## config.mk

```make
export PLATFORM = asap7
export DESIGN_NAME = sma_calc
export DESIGN_NICKNAME = d
export VERILOG_FILES = /design/src/rtl/sma_pkg.sv /design/src/rtl/sample_ring.sv /design/src/rtl/sma_calc.sv
export SDC_FILE = /design/constraint.sdc
export NUM_CORES = 1
export LEC_CHECK = 0
export BUFFER_PORTS_ARGS = -buffer_cell BUFx4_ASAP7_75t_R
export CORE_MARGIN = 0.5
export CORE_UTILIZATION = 45
export CORNER = BC
export CTS_CLUSTER_SIZE = 25
export DETAILED_ROUTE_END_ITERATION = 10
export GPL_TIMING_DRIVEN = 0
export PLACE_DENSITY = 0.71
export REMOVE_ABC_BUFFERS = 1
export SLEW_MARGIN = 20
export SYNTH_ARGS = -nofsm -noshare
export SYNTH_HDL_FRONTEND = slang
export SYNTH_SLANG_ARGS = --single-unit
```

## constraint.sdc

```tcl
# times in ps, capacitances in fF
create_clock -name clk -period 535 [get_ports clk]
set_clock_uncertainty 10 [all_clocks]
set_input_delay 80.25 -clock clk [delete_from_list [all_inputs] [get_ports clk]]
set_output_delay 80.25 -clock clk [all_outputs]
set_load 1 [all_outputs]
```

## src/rtl/sma_pkg.sv

```systemverilog
// Shared types and width helpers for the moving-average front end.
// The width helpers are constant functions so each module can size its own state.
package sma_pkg;

   typedef enum logic {
      FILL = 1'b0,
      RUN  = 1'b1
   } sma_state_e;

   localparam int DEF_DATA_W    = 8;
   localparam int DEF_SHORT_LEN = 4;
   localparam int DEF_LONG_LEN  = 16;

   function automatic int ptr_width(input int len);
      return $clog2(len);
   endfunction

   function automatic int sum_width(input int data_w, input int len);
      return data_w + $clog2(len);
   endfunction

endpackage : sma_pkg

```

## src/rtl/sample_ring.sv

```systemverilog
// Register ring holding the last DEPTH samples. It has one write port and two
// combinational taps: the slot about to be overwritten, and the slot SHORT_LEN samples back.
module sample_ring
   import sma_pkg::*;
#(
   parameter int DATA_W    = DEF_DATA_W,
   parameter int DEPTH     = DEF_LONG_LEN,
   parameter int SHORT_LEN = DEF_SHORT_LEN,
   localparam int PTR_W    = ptr_width(DEPTH)
) (
   input  logic              clk,
   input  logic              rst_n,
   input  logic              clear_i,
   input  logic              wr_en_i,
   input  logic [PTR_W-1:0]  wr_ptr_i,
   input  logic [DATA_W-1:0] wr_data_i,
   output logic [DATA_W-1:0] long_tail_o,
   output logic [DATA_W-1:0] short_tail_o
);

   logic [DATA_W-1:0] mem_q [DEPTH];
   logic [PTR_W-1:0]  short_idx;

   // Unsigned pointer arithmetic wraps modulo DEPTH, so a negative short index lands correctly.
   assign short_idx    = wr_ptr_i - PTR_W'(SHORT_LEN);
   assign long_tail_o  = mem_q[wr_ptr_i];
   assign short_tail_o = mem_q[short_idx];

   // NOTE: this memory is reset, unlike a normal RAM. The running sums subtract unfilled
   // slots during warm-up, and that subtraction is only exact if those slots hold zero.
   always_ff @(posedge clk or negedge rst_n) begin
      if (!rst_n) begin
         for (int i = 0; i < DEPTH; i++) mem_q[i] <= '0;
      end else if (clear_i) begin
         for (int i = 0; i < DEPTH; i++) mem_q[i] <= '0;
      end else if (wr_en_i) begin
         mem_q[wr_ptr_i] <= wr_data_i;
      end
   end

endmodule : sample_ring

```

## src/rtl/sma_calc.sv

```systemverilog
// Short/long simple moving averages over a circular price history.
// Each accepted sample updates both running sums and registers the floor averages.
module sma_calc
   import sma_pkg::*;
#(
   parameter int data_width = DEF_DATA_W,
   parameter int SHORT_LEN  = DEF_SHORT_LEN,
   parameter int LONG_LEN   = DEF_LONG_LEN
) (
   input  logic                  clk,
   input  logic                  rst,
   input  logic                  clear,
   input  logic [data_width-1:0] price_in,
   input  logic                  price_valid,
   output logic [data_width-1:0] short_sma,
   output logic [data_width-1:0] long_sma,
   output logic [data_width-1:0] current_data,
   output logic                  data_valid_pre
);

   localparam int PTR_W   = ptr_width(LONG_LEN);
   localparam int LOG_S   = ptr_width(SHORT_LEN);
   localparam int SUM_L_W = sum_width(data_width, LONG_LEN);
   localparam int SUM_S_W = sum_width(data_width, SHORT_LEN);
   localparam logic [PTR_W-1:0] LAST_FILL = PTR_W'(LONG_LEN - 1);

   sma_state_e            state_q, state_d;
   logic [PTR_W-1:0]      wr_ptr_q, wr_ptr_d;
   logic [PTR_W-1:0]      fill_cnt_q, fill_cnt_d;
   logic [SUM_L_W-1:0]    sum_long_q, sum_long_d;
   logic [SUM_S_W-1:0]    sum_short_q, sum_short_d;
   logic [data_width-1:0] short_sma_q, short_sma_d;
   logic [data_width-1:0] long_sma_q, long_sma_d;
   logic [data_width-1:0] current_q, current_d;
   logic                  valid_q, valid_d;

   logic [data_width-1:0] old_l, old_s;

   sample_ring #(
      .DATA_W   (data_width),
      .DEPTH    (LONG_LEN),
      .SHORT_LEN(SHORT_LEN)
   ) u_ring (
      .clk         (clk),
      .rst_n       (rst),
      .clear_i     (clear),
      .wr_en_i     (price_valid),
      .wr_ptr_i    (wr_ptr_q),
      .wr_data_i   (price_in),
      .long_tail_o (old_l),
      .short_tail_o(old_s)
   );

   // NOTE: every signal gets its hold value first, so no path through this block
   // leaves a variable unassigned and no latch is inferred.
   always_comb begin
      state_d     = state_q;
      wr_ptr_d    = wr_ptr_q;
      fill_cnt_d  = fill_cnt_q;
      sum_long_d  = sum_long_q;
      sum_short_d = sum_short_q;
      short_sma_d = short_sma_q;
      long_sma_d  = long_sma_q;
      current_d   = current_q;
      valid_d     = 1'b0;

      if (clear) begin
         state_d     = FILL;
         wr_ptr_d    = '0;
         fill_cnt_d  = '0;
         sum_long_d  = '0;
         sum_short_d = '0;
         short_sma_d = '0;
         long_sma_d  = '0;
         current_d   = '0;
      end else if (price_valid) begin
         // The sums always contain the outgoing sample, so the subtraction cannot underflow.
         sum_long_d  = sum_long_q + SUM_L_W'(price_in) - SUM_L_W'(old_l);
         sum_short_d = sum_short_q + SUM_S_W'(price_in) - SUM_S_W'(old_s);
         wr_ptr_d    = wr_ptr_q + 1'b1;
         short_sma_d = sum_short_d[SUM_S_W-1:LOG_S];
         long_sma_d  = sum_long_d[SUM_L_W-1:PTR_W];
         current_d   = price_in;

         case (state_q)
            FILL: begin
               if (fill_cnt_q == LAST_FILL) begin
                  state_d = RUN;
                  valid_d = 1'b1;
               end else begin
                  fill_cnt_d = fill_cnt_q + 1'b1;
               end
            end
            RUN:     valid_d = 1'b1;
            default: state_d = FILL;
         endcase
      end
   end

   // NOTE: state registers use non-blocking assignments so every register samples
   // the pre-edge values computed above, regardless of statement order.
   always_ff @(posedge clk or negedge rst) begin
      if (!rst) begin
         state_q     <= FILL;
         wr_ptr_q    <= '0;
         fill_cnt_q  <= '0;
         sum_long_q  <= '0;
         sum_short_q <= '0;
         short_sma_q <= '0;
         long_sma_q  <= '0;
         current_q   <= '0;
         valid_q     <= 1'b0;
      end else begin
         state_q     <= state_d;
         wr_ptr_q    <= wr_ptr_d;
         fill_cnt_q  <= fill_cnt_d;
         sum_long_q  <= sum_long_d;
         sum_short_q <= sum_short_d;
         short_sma_q <= short_sma_d;
         long_sma_q  <= long_sma_d;
         current_q   <= current_d;
         valid_q     <= valid_d;
      end
   end

   assign short_sma      = short_sma_q;
   assign long_sma       = long_sma_q;
   assign current_data   = current_q;
   assign data_valid_pre = valid_q;

endmodule : sma_calc
```

### Word-level counts from Yosys, hierarchy flattened

Index checks and enable logic that the tools add are counted.

| word-level totals | value |
|---|---|
| bits in registers | 184 |
| bits of input ports | 12 |
| output and inout port bits | 25 |
| word-level logic and storage cells | 78 |

| cells by class | value |
|---|---|
| add/sub/neg operators | 7 |
| order comparisons | 3 |
| equality and inequality tests | 3 |
| mux-type cells | 34 |
| bitwise operators | 3 |
| reduce and logical (&&, ||, !) cells | 3 |

Operators with widths:

| operator | count |
|---|---|
| two-way mux 128 bit | 2 |
| bitwise mux 128 bit | 1 |
| two-way mux 8 bit | 11 |
| binary-select mux 8 bit (select 4 bit) | 2 |
| demux 8 bit (select 4 bit) | 1 |
| two-way mux 12 bit | 2 |
| two-way mux 4 bit | 6 |
| two-way mux 10 bit | 2 |
| adder 12 x 8 -> 12 bit | 1 |
| subtractor 12 x 8 -> 12 bit | 1 |
| adder 10 x 8 -> 10 bit | 1 |
| >= comparator 5 bit, second input constant | 2 |
| inverter 4 -> 5 bit | 2 |
| subtractor 10 x 8 -> 10 bit | 1 |
| adder 4 x 1 -> 4 bit, second input constant | 2 |
| two-way mux 1 bit | 6 |
| less-than comparator 5 x 1 -> 1 bit, second input constant | 1 |
| equality test 4 bit, second input constant | 1 |
| inequality test 2 bit, second input constant | 2 |
| subtractor 4 x 3 -> 4 bit, second input constant | 1 |
| AND reduction 3 bit | 1 |
| case mux 1 bit (2 select lines) | 1 |
| nonzero test 2 bit | 1 |
| logical AND 1 bit | 1 |
| inverter 1 bit | 1 |

### Longest topological paths before layout

Gate-level depths: netlist of the first run.

| logic depth | value |
|---|---|
| depth after elaboration | 8 |
| depth in mapped cells | 21 |

### Hierarchy

Synthesis of the first run repeated with hierarchy kept, for this count alone.

| unflattened totals | value |
|---|---|
| cell total of the unflattened synthesis | 1113 |
| area, all modules | 156.866 sq um |

By module, submodules not included:

| module | times used | cells each | area each (sq um) | sequential area each (sq um) |
|---|---|---|---|---|
| sample_ring | 1 | 735 | 107.615 | 48.522 |
| sma_calc | 1 | 378 | 49.251 | 15.163 |

### Worst setup path after synthesis of the first run

Ideal clock, no wire load.

| timing path | value |
|---|---|
| path kind | reg2reg |
| start | register wr_ptr_q[1] |
| end | register sum_long_q[11] |
| data arrival time | 435.4 ps |
| slack | 74.8 ps |
| cell stages (with the launch flop) | 19 |
| period minus slack after synthesis | 460.2 ps |
| cells stage by stage | DFFASRHQNx1 > BUFx6f > BUFx3 > BUFx3 > BUFx2 > OA211x2 > AO21x1 > OA211x2 > NOR2x1 > FAx1 > FAx1 > FAx1 > INVx1 > AO221x1 > MAJx2 > MAJx2 > AO32x2 > AOI211x1 > AO221x2 |

| on the way | value |
|---|---|
| word-level cells in the longest chain between the ends | 7 |

RTL lines:

| what | line | source |
|---|---|---|
| start: declaration | sma_calc.sv:28 | `logic [PTR_W-1:0] wr_ptr_q, wr_ptr_d;` |
| start signal: assignment | sma_calc.sv:115 | `wr_ptr_q <= wr_ptr_d;` |
| inverter 4 -> 5 bit (not written as such) | sample_ring.sv:26 | `assign long_tail_o = mem_q[wr_ptr_i];` |
| binary-select mux 8 bit (select 4 bit) | sample_ring.sv:26 |  |
| two-way mux 8 bit (not written as such) (2 in series) | sample_ring.sv:26 |  |
| subtractor 12 x 8 -> 12 bit | sma_calc.sv:78 | `sum_long_d = sum_long_q + SUM_L_W'(price_in) - SUM_L_W'(old_l);` |
| two-way mux 12 bit | sma_calc.sv:76 | `end else if (price_valid) begin` |
| two-way mux 12 bit | sma_calc.sv:67 | `if (clear) begin` |
| end signal: assignment | sma_calc.sv:117 | `sum_long_q <= sum_long_d;` |
| end: declaration | sma_calc.sv:30 | `logic [SUM_L_W-1:0] sum_long_q, sum_long_d;` |

Every way passes these cells. The select of a mux whose other input is x is not followed.
A chain may end at the register's enable or synchronous reset.

### Worst setup path in the final report of the first run

| timing path | value |
|---|---|
| start | register wr_ptr_q[2] |
| end | register sum_long_q[11] |

The elaborated chain is that of the path after synthesis.

==> results of run 1 <==
-- registers in the layout, summed over array words and instances (netlist names) --
signal and count:
u_ring.mem_q 128, sum_long_q 12, sum_short_q 10, current_data 8, fill_cnt_q 4, wr_ptr_q 4, data_valid_pre 1, state_q 1
-- repair_timing --
item                                    CTS  global route
pin swaps                                 1             0
setup buffers                             7             0
gates resized for setup                   2             1
endpoints found under the setup margin   19             2
-- final timing paths --
check	endpoint
worst max-delay path	sum_long_q[11]
worst min-delay path	sum_short_q[9]
worst max register to register	sum_long_q[11]
worst min register to register	u_ring.mem_q[74]
max in group asynchronous	u_ring.mem_q[108]
min in group clk	u_ring.mem_q[74]
-- layout make-up --
cell class	instances	area, um2	share of cell area
Clock buffer	20	4.010	0.02419
Tie cell	168	7.348	0.04434
Timing Repair Buffer	55	7.159	0.04320
Inverter	96	4.301	0.02595
Multi-Input combinational cell	613	73.03	0.4407
Tap cell	134	3.907	0.02358
Clock inverter	12	2.289	0.01381
Sequential cell	168	63.69	0.3843
-- where the power goes --
part	internal (uW)	switching (uW)	leakage [uW]
Clock	228	207	0.00480
Combinational	311	289	0.0583
Sequential	323	35.7	0.0170
Total	862	532	0.0801
-- cells by family (layout without fill, tap and decap cells) --
logic type               count (synthesis)  in the layout  synth area share
flip-flops                             168            168            0.4300
other                                    1            168         0.0002953
AO/OA/AOI/OAI                          348            348            0.2960
XOR/XNOR                                32             32           0.03465
adder cells (fa/ha/maj)                 25             25           0.03150
AND/OR/NAND/NOR                        208            208            0.1309
buffers and inverters                  182            183           0.07659
-- cells in the mapped netlist (2+ instances only) --
master,instances,area (um2)
AND4x1,2,0.2041
FAx1,19,3.878
NAND2x2,11,1.604
OAI22x1,129,18.81
XOR2x2,14,2.245
OR3x1,32,2.799
AO221x2,3,0.4811
AND2x4,3,0.4374
OA21x2,7,0.7144
OR2x2,31,2.712
MAJx2,6,0.7873
AOI21x1,11,1.283
AO22x1,20,2.624
NOR2x1,18,1.575
AO21x1,50,4.374
OA22x2,3,0.4374
OAI21x1,47,5.482
DFFASRHQNx1,168,63.69
AND3x1,10,0.8748
BUFx6f,9,1.312
BUFx3,8,0.6998
INVx1,94,4.112
OR4x1,8,0.8165
AOI221x1,3,0.6124
AND2x2,35,3.062
BUFx2,68,4.957
OA211x2,66,7.698
AO221x1,4,0.5832
NAND2x1,54,4.724
XNOR2x2,18,2.887
-- stage by stage --
stage	utilization	hold WS, ps	setup slack (ps)	TNS (ps)
after detailed placement	0.4847	27.65	-142.6	-1595
after global routing	0.5064	2.800	4.131	0
after floorplan	-	26.35	-173.8	-2210
final	0.5064	7.657	19.90	0
after CTS	0.5064	12.30	19.47	0
after global placement	0.4764	27.60	-286.7	-6942
-- worst max-delay path: cells and delay by family (launching register included) --
kind,cells,cell delay (ps)
buffers and inverters,2,71
AOI/OAI and AO/OA,6,136
DFF,1,89
adders and majority gates,4,152
and+or+nand+nor,1,34
-- per-layer routing --
layer / part of all wire / GRT usage
M2: 0.37 / 0.2685
M7: 0 / 0
M4: 0.11 / 0.02326
M6: 0 / 0
M3: 0.51 / 0.2161
M5: 0.016 / 0.01840
==> flow_metrics.env, run 1 <==
export IMPL_layout_common_cells="DFFASRHQNx1, TIEHIx1, OAI22x1"
export IMPL_ios=37
export IMPL_placed_cells=1227
export IMPL_synth_seq_cells=168
export IMPL_power_density_mw_per_mm2=8411
export IMPL_die_area_um2=366.4
export IMPL_avgSynthCellArea_um2=0.1536
export IMPL_place_hpwl_um=2108
export IMPL_cts_htree_levels=4
export IMPL_crit_required_ps=573
export IMPL_routedLengthm2_um=1184
export IMPL_ir_drop_uv=3687
export IMPL_crit_chain="INVx2, OR3x1, OA211x2, AO21x1, FAx1, FAx1, INVx1, AO221x1, MAJx2, MAJx2, AO32x2, AOI211x1, AO221x2"
export IMPL_clk_transition_reported_paths_ps=14
export IMPL_layout_drive_gt1_share=0.2571
export IMPL_grt_max_degree=60
export IMPL_wl_per_cell_um=2.507
export IMPL_worst_path_largest_cell_delay_ps=89
export IMPL_tightestPinTransition_ps=188.3
export IMPL_synthArstFlopShare=1.000
export IMPL_io_buffers=36
export IMPL_layout_nets=1150
export IMPL_dr_wl_m4_um=334
export IMPL_leakage_uw=0.08006
export IMPL_cts_tree="built"
export IMPL_antenna_cells=0
export IMPL_slew_headroom=0.4117
export IMPL_layout_area_overhead_vs_synth_pct=11.90
export IMPL_grt_pass1_wl_um=4901
export IMPL_finalSetupViolCount=0
export IMPL_finalCritPeriodShare=0.9628
export IMPL_ys_seq_area_frac=0.4300
export IMPL_totalWireLength_um=3174
export IMPL_rsz0062_at_grt="false"
export IMPL_worstRegToRegCells=13
export IMPL_drt_iter0_drc=275
export IMPL_finalMaxSlewViolations=0
export IMPL_start_util=0.4526
export IMPL_clock_tree_root_cell="BUFx4"
export IMPL_core_um2=327.2
export IMPL_clock_latency_ps=65
export IMPL_cts_buffer_depth=2
export IMPL_min_period_ps=515.1
export IMPL_status="complete, no violations"
export IMPL_instances_no_fill=1266
export IMPL_first_global_vias=8787
export IMPL_cts_buffers=17
export IMPL_cts_hold_buf=0
export IMPL_final_hold_violation_count=0
export IMPL_place_congestion=0.5793
export IMPL_design_area_um2=165.7
export IMPL_synth_ff_type="DFFASRHQNx1"
export IMPL_drt_vias_per_instance=7.967
export IMPL_clkSinkCount=168
export IMPL_grt_overflow_total=0
export IMPL_crit_path_top_delay_cell="DFFASRHQNx1"
export IMPL_die_h_um=19.14
export IMPL_max_freq_mhz=1941
export IMPL_nFillCells=1567
export IMPL_max_cap_violations=0
export IMPL_rows=67
export IMPL_die_x_um=19.14
export IMPL_path_class="reg2reg"
export IMPL_crit_fanout=33
export IMPL_drtPass1Iterations=4
export IMPL_reg2reg_slack_ps=20
export IMPL_power_total_uw=1394
export IMPL_hold_path_class="in2async"
export IMPL_worstPathArrival_ps=553
export IMPL_reg2reg_from="wr_ptr_q[2]"
export IMPL_syn_inst=964
export IMPL_dr_wl_m3_um=1604
export IMPL_endpoint_kind="register"
export IMPL_track_usage=0.1074
export IMPL_synth_warnings=1
export IMPL_vias=10086
export IMPL_synth_area_um2=148.1
export IMPL_crit_start="wr_ptr_q[2]"
export IMPL_synth_cell_types=43
export IMPL_ant_nets=0
export IMPL_placed_area_um2=158.6
export IMPL_drc_errors=0
export IMPL_startpoint_type="register"
Power figures use the tool's default switching activity.
==> run 2, diff against run 1 <==
- clock period: 535 -> 605 ps (I/O delays scaled with it)
==> flow_metrics.env, run 2 (synthesis results as in run 1) <==
export IMPL_status="complete, no violations"
export IMPL_totalWireLength_um=3099
export IMPL_finalMaxSlewViolations=0
export IMPL_pre_cts_ws_ps=-72.63
export IMPL_multi_input_area_um2=73.03
export IMPL_io_buffers=36
export IMPL_grt_util_m2=0.2651
export IMPL_m3_usage=0.2102
export IMPL_grt_pass1_wl_um=4835
export IMPL_placed_cells=1227
export IMPL_drt_vias_per_instance=7.952
export IMPL_vias=10020
export IMPL_endpoint_kind="register"
export IMPL_cts_hold_buf=0
export IMPL_finalCritPeriodShare=0.9691
export IMPL_grt_max_degree=60
export IMPL_layout_nets=1144
export IMPL_grt_use_m4=0.02466
export IMPL_antenna_cells=0
export IMPL_place_congestion=0.5793
export IMPL_cts_tree="built"
export IMPL_nFillCells=1569
export IMPL_largest_register_ffs=128
export IMPL_postLayoutSetupSlackWorst_ps=18.67
export IMPL_clk_transition_reported_paths_ps=14
export IMPL_power_density_mw_per_mm2=7441
export IMPL_drt_iter0_drc=266
export IMPL_drtPass1Iterations=4
export IMPL_busiest_layer="M2"
export IMPL_final_hold_violation_count=0
export IMPL_place_hpwl_um=2108
export IMPL_hold_path_class="in2async"
export IMPL_rr_endpoint="sum_long_q[11]"
export IMPL_track_usage=0.1055
export IMPL_ant_nets=0
export IMPL_core_um2=327.2
export IMPL_rsz0062_at_grt="false"
export IMPL_tightestPinTransition_ps=208.0
export IMPL_reg2reg_slack_ps=19
export IMPL_layout_common_cells="DFFASRHQNx1, TIEHIx1, OAI22x1"
export IMPL_wl_per_cell_um=2.460
export IMPL_ios=37
export IMPL_max_freq_mhz=1706
export IMPL_layout_drive_gt1_share=0.2522
export IMPL_max_cap_violations=0
export IMPL_ff_latch_area_um2=63.69
export IMPL_clock_tree_root_cell="BUFx4"
export IMPL_cts_htree_levels=4
export IMPL_slew_headroom=0.3501
export IMPL_regMostFlops="u_ring.mem_q"
export IMPL_cts_buffer_depth=2
export IMPL_largest_registers="u_ring.mem_q x128, sum_long_q x12, sum_short_q x10"
export IMPL_drc_errors=0
export IMPL_start_util=0.4526
export IMPL_worstRegToRegCells=13
export IMPL_die_h_um=19.14
export IMPL_clock_latency_ps=66
export IMPL_cts_buffers=17
export IMPL_reg2reg_from="wr_ptr_q[0]"
export IMPL_die_area_um2=366.4
export IMPL_grt_overflow_total=0
export IMPL_path_class="reg2reg"
export IMPL_startpoint_type="register"
export IMPL_min_period_ps=586.3
export IMPL_die_x_um=19.14
export IMPL_crit_required_ps=643
export IMPL_first_global_vias=8727
export IMPL_leakage_uw=0.07912
export IMPL_worstPathArrival_ps=624
export IMPL_ir_drop_uv=3248
export IMPL_instances_no_fill=1260
export IMPL_finalSetupViolCount=0
export IMPL_layout_area_overhead_vs_synth_pct=11.45
export IMPL_power_total_uw=1228
export IMPL_rows=67
export IMPL_crit_fanout=32
export IMPL_clkSinkCount=168
-- run 2: cell types whose count changed in the layout (fill, tap and decap cells not counted) --
cell / delta
BUFx3: -4
BUFx6f: -2
INVx1: +1
INVx3: -1
-- run 2: cell type report --
cell class | instances | share of cell area
Tap cell | 134 | 0.02367
Tie cell | 168 | 0.04452
Sequential cell | 168 | 0.3858
Clock buffer | 20 | 0.02429
Clock inverter | 12 | 0.01387
Timing Repair Buffer | 49 | 0.03948
Inverter | 96 | 0.02588
Multi-Input combinational cell | 613 | 0.4425
-- run 2: metal layers --
metal,vias to the layer above,routed length [um]
M7,-,0
M6,0,0
M5,0,40
M4,47,334
M3,626,1561
M2,5866,1162
M1,3481,-
-- run 2: repair_timing --
| action | in CTS | in global routing |
|---|---|---|
| setup buffers | 1 | 0 |
| gates resized for setup | 1 | 0 |
| endpoints found under the setup margin | 13 | 0 |
-- run 2: critical path: stages, from the launching register on --
cell         delay [ps]
DFFASRHQNx1          95
INVx2                62
OA211x2              55
OR3x1                21
OA211x2              26
AO21x1               21
FAx1                 77
OA211x2              52
AO221x1              28
MAJx2                23
MAJx2                21
AO32x2               33
AOI211x1             11
AO221x2              19
-- run 2: worst max path at each step --
stage | from | endpoint | slack, ps | cells past startpoint
after detailed placement | wr_ptr_q[0] | sum_long_q[11] | -73 | 16
after floorplan | wr_ptr_q[1] | sum_long_q[11] | -104 | 16
after CTS | wr_ptr_q[0] | sum_long_q[11] | 28 | 16
after global placement | wr_ptr_q[1] | sum_long_q[11] | -217 | 13
final | wr_ptr_q[0] | sum_long_q[11] | 19 | 13
after global routing | wr_ptr_q[0] | sum_long_q[11] | 1 | 16
-- run 2: power breakdown --
group          total, uW  internal [uW]  switching, uW
Combinational        524            273            251
Clock                384            202            183
Sequential           320            286           34.0
-- run 2: through the flow --
| step | utilization | hold WS [ps] | area, um2 | setup TNS [ps] |
|---|---|---|---|---|
| final | 0.5044 | 17.33 | 165.1 | 0 |
| after global routing | 0.5044 | 13.34 | 165.1 | 0 |
| after CTS | 0.5044 | 22.80 | 165.1 | 0 |
| after detailed placement | 0.4847 | 27.65 | 158.6 | -467.5 |
| after global placement | 0.4764 | 27.60 | 155.9 | -2942 |
| after floorplan | - | 26.35 | 148.3 | -922.1 |
==> run 3, diff against run 2 <==
- BUFFER_PORTS_ARGS: -buffer_cell BUFx4_ASAP7_75t_R -> not set
- DONT_BUFFER_PORTS: not set -> 1
- PLACE_DENSITY: 0.71 -> 0.7
- RECOVER_POWER: not set -> 100
- REMOVE_ABC_BUFFERS: 1 -> not set
==> flow_metrics.env, run 3 (synthesis results as in run 1) <==
export IMPL_slew_headroom=-0.3277
export IMPL_clock_power_share=0.309
export IMPL_p_switching_uw=469.9
export IMPL_clock_latency_ps=67
export IMPL_cts_setup_buffers=0
export IMPL_clk_transition_reported_paths_ps=14
export IMPL_fin_util=0.5009
export IMPL_antenna_cells=0
export IMPL_die_h_um=19.14
export IMPL_placed_area_um2=159.3
export IMPL_path_class="reg2reg"
export IMPL_status="finished with violations"
export IMPL_die_x_um=19.14
export IMPL_power_density_mw_per_mm2=7324
export IMPL_clock_tree_root_cell="BUFx4"
export IMPL_endpoint_kind="register"
export IMPL_tightestPinTransition_ps=424.9
export IMPL_nFillCells=1663
export IMPL_grt_util_m2=0.2910
export IMPL_rsz0062_at_grt="false"
export IMPL_crit_fanout=10
export IMPL_ios=37
export IMPL_min_period_ps=542.5
export IMPL_violations="max-capacitance violations, max-slew violations"
export IMPL_leakage_uw=0.07706
export IMPL_layout_area_overhead_vs_synth_pct=10.67
export IMPL_whs_ps=13.22
export IMPL_p_seq_frac=0.259
export IMPL_io_buffers=0
export IMPL_place_hpwl_um=2505
export IMPL_layout_nets=1186
export IMPL_ant_nets=0
export IMPL_first_global_vias=8819
export IMPL_track_usage=0.1181
export IMPL_drc_errors=0
export IMPL_setup_tns_ps=0
export IMPL_max_freq_mhz=1843
export IMPL_design_area_um2=163.9
export IMPL_regMostFlops="u_ring.mem_q"
export IMPL_grt_max_degree=169
export IMPL_p_int_uw=730.4
export IMPL_startpoint_type="register"
export IMPL_ir_drop_uv=2510
export IMPL_start_util=0.4526
export IMPL_clkSinkCount=168
export IMPL_m3_usage=0.2390
export IMPL_crit_chain="BUFx2, INVx1, BUFx2, BUFx2, OAI21x1, AO21x1, AND2x2, AO21x1, AO21x1, FAx1, OA211x2, AO221x1, MAJx2, MAJx2, AO32x2, AOI211x1, AO221x2"
export IMPL_finalCritPeriodShare=0.8966
export IMPL_finalSetupViolCount=0
export IMPL_reg2reg_from="wr_ptr_q[1]"
export IMPL_largest_register_ffs=128
export IMPL_crit_path_top_delay_cell="FAx1"
export IMPL_largest_registers="u_ring.mem_q x128, sum_long_q x12, sum_short_q x10"
export IMPL_place_congestion=0.6013
export IMPL_final_hold_violation_count=0
export IMPL_vias=10454
export IMPL_cts_htree_levels=4
export IMPL_finalMaxSlewViolations=115
export IMPL_worstPathArrival_ps=583
export IMPL_grt_overflow_total=0
export IMPL_max_cap_violations=1
export IMPL_rows=67
export IMPL_core_um2=327.2
export IMPL_cts_buffers=17
export IMPL_busiest_layer="M2"
export IMPL_drtPass1Iterations=4
export IMPL_layout_drive_gt1_share=0.2671
export IMPL_p_comb_frac=0.433
export IMPL_grt_use_m4=0.02723
export IMPL_cts_tree="built"
export IMPL_cts_buffer_depth=2
export IMPL_hold_path_class="in2async"
export IMPL_layout_common_cells="DFFASRHQNx1, TIEHIx1, OAI22x1"
export IMPL_p_sw_frac=0.3915
export IMPL_die_area_um2=366.4
export IMPL_wl_per_cell_um=2.710
export IMPL_crit_start="wr_ptr_q[1]"
export IMPL_drt_iter0_drc=349
export IMPL_crit_required_ps=645
export IMPL_worst_path_largest_cell_delay_ps=75
export IMPL_drt_vias_per_instance=8.029
export IMPL_totalWireLength_um=3529
export IMPL_grt_pass1_wl_um=5246
run 3: path summary, 6_finish.rpt:
check,to,slack [ps],cells after the start
worst max register to register,sum_long_q[11],63,17
max in group asynchronous,u_ring.mem_q[48],396,1
worst max-delay path,sum_long_q[11],63,17
worst min-delay path,u_ring.mem_q[75],13,1
min in group clk,u_ring.mem_q[14],28,1
worst min register to register,u_ring.mem_q[14],28,1
run 3: stage by stage:
step | setup WS, ps | cells | total power (uW)
CTS | 95.81 | 1297 | 1197
detailed placement | 99.23 | 1265 | 829.7
global route | 46.45 | 1302 | 1239
global placement | 102.3 | 1265 | 825.2
finish | 62.55 | 1302 | 1200
floorplan | 144.8 | 1131 | 785.2
run 3: repair_timing:
action                     CTS  global route
gates resized for setup      0             0
hold endpoints to repair     0            25
hold buffers                 0             4
setup endpoints to repair    0             0
run 3: area by class of cell:
| class | instances | area [um2] | share of cell area |
|---|---|---|---|
| Buffer | 86 | 6.415 | 0.03914 |
| Clock buffer | 19 | 3.674 | 0.02242 |
| Clock inverter | 13 | 2.143 | 0.01308 |
| Inverter | 96 | 4.214 | 0.02571 |
| Multi-Input combinational cell | 613 | 72.16 | 0.4402 |
| Sequential cell | 168 | 63.69 | 0.3885 |
| Tap cell | 134 | 3.907 | 0.02384 |
| Tie cell | 168 | 7.348 | 0.04483 |
| Timing Repair Buffer | 5 | 0.3645 | 0.002224 |
run 3: power groups by stage:
stage | clock network, uW | logic, uW | registers (uW)
floorplan | 0 | 472 | 314
global placement | 0 | 509 | 317
detailed placement | 0 | 513 | 317
CTS | 372 | 514 | 311
global route | 386 | 541 | 312
finish | 370 | 519 | 311
run 3: critical path, delay by kind of cell, from the launching register on:
family                     cells  cell delay, ps
AOI/OAI and AO/OA              9             209
adders and majority gates      3             119
buffers and inverters          4             125
DFF                            1              39
and+or+nand+nor                1              17
run 3: per-layer routing:
layer  wire length (um)  share of wire
M7                    0              0
M4                  396           0.11
M3                 1772           0.50
M5                   53          0.015
M6                    0              0
M2                 1307           0.37
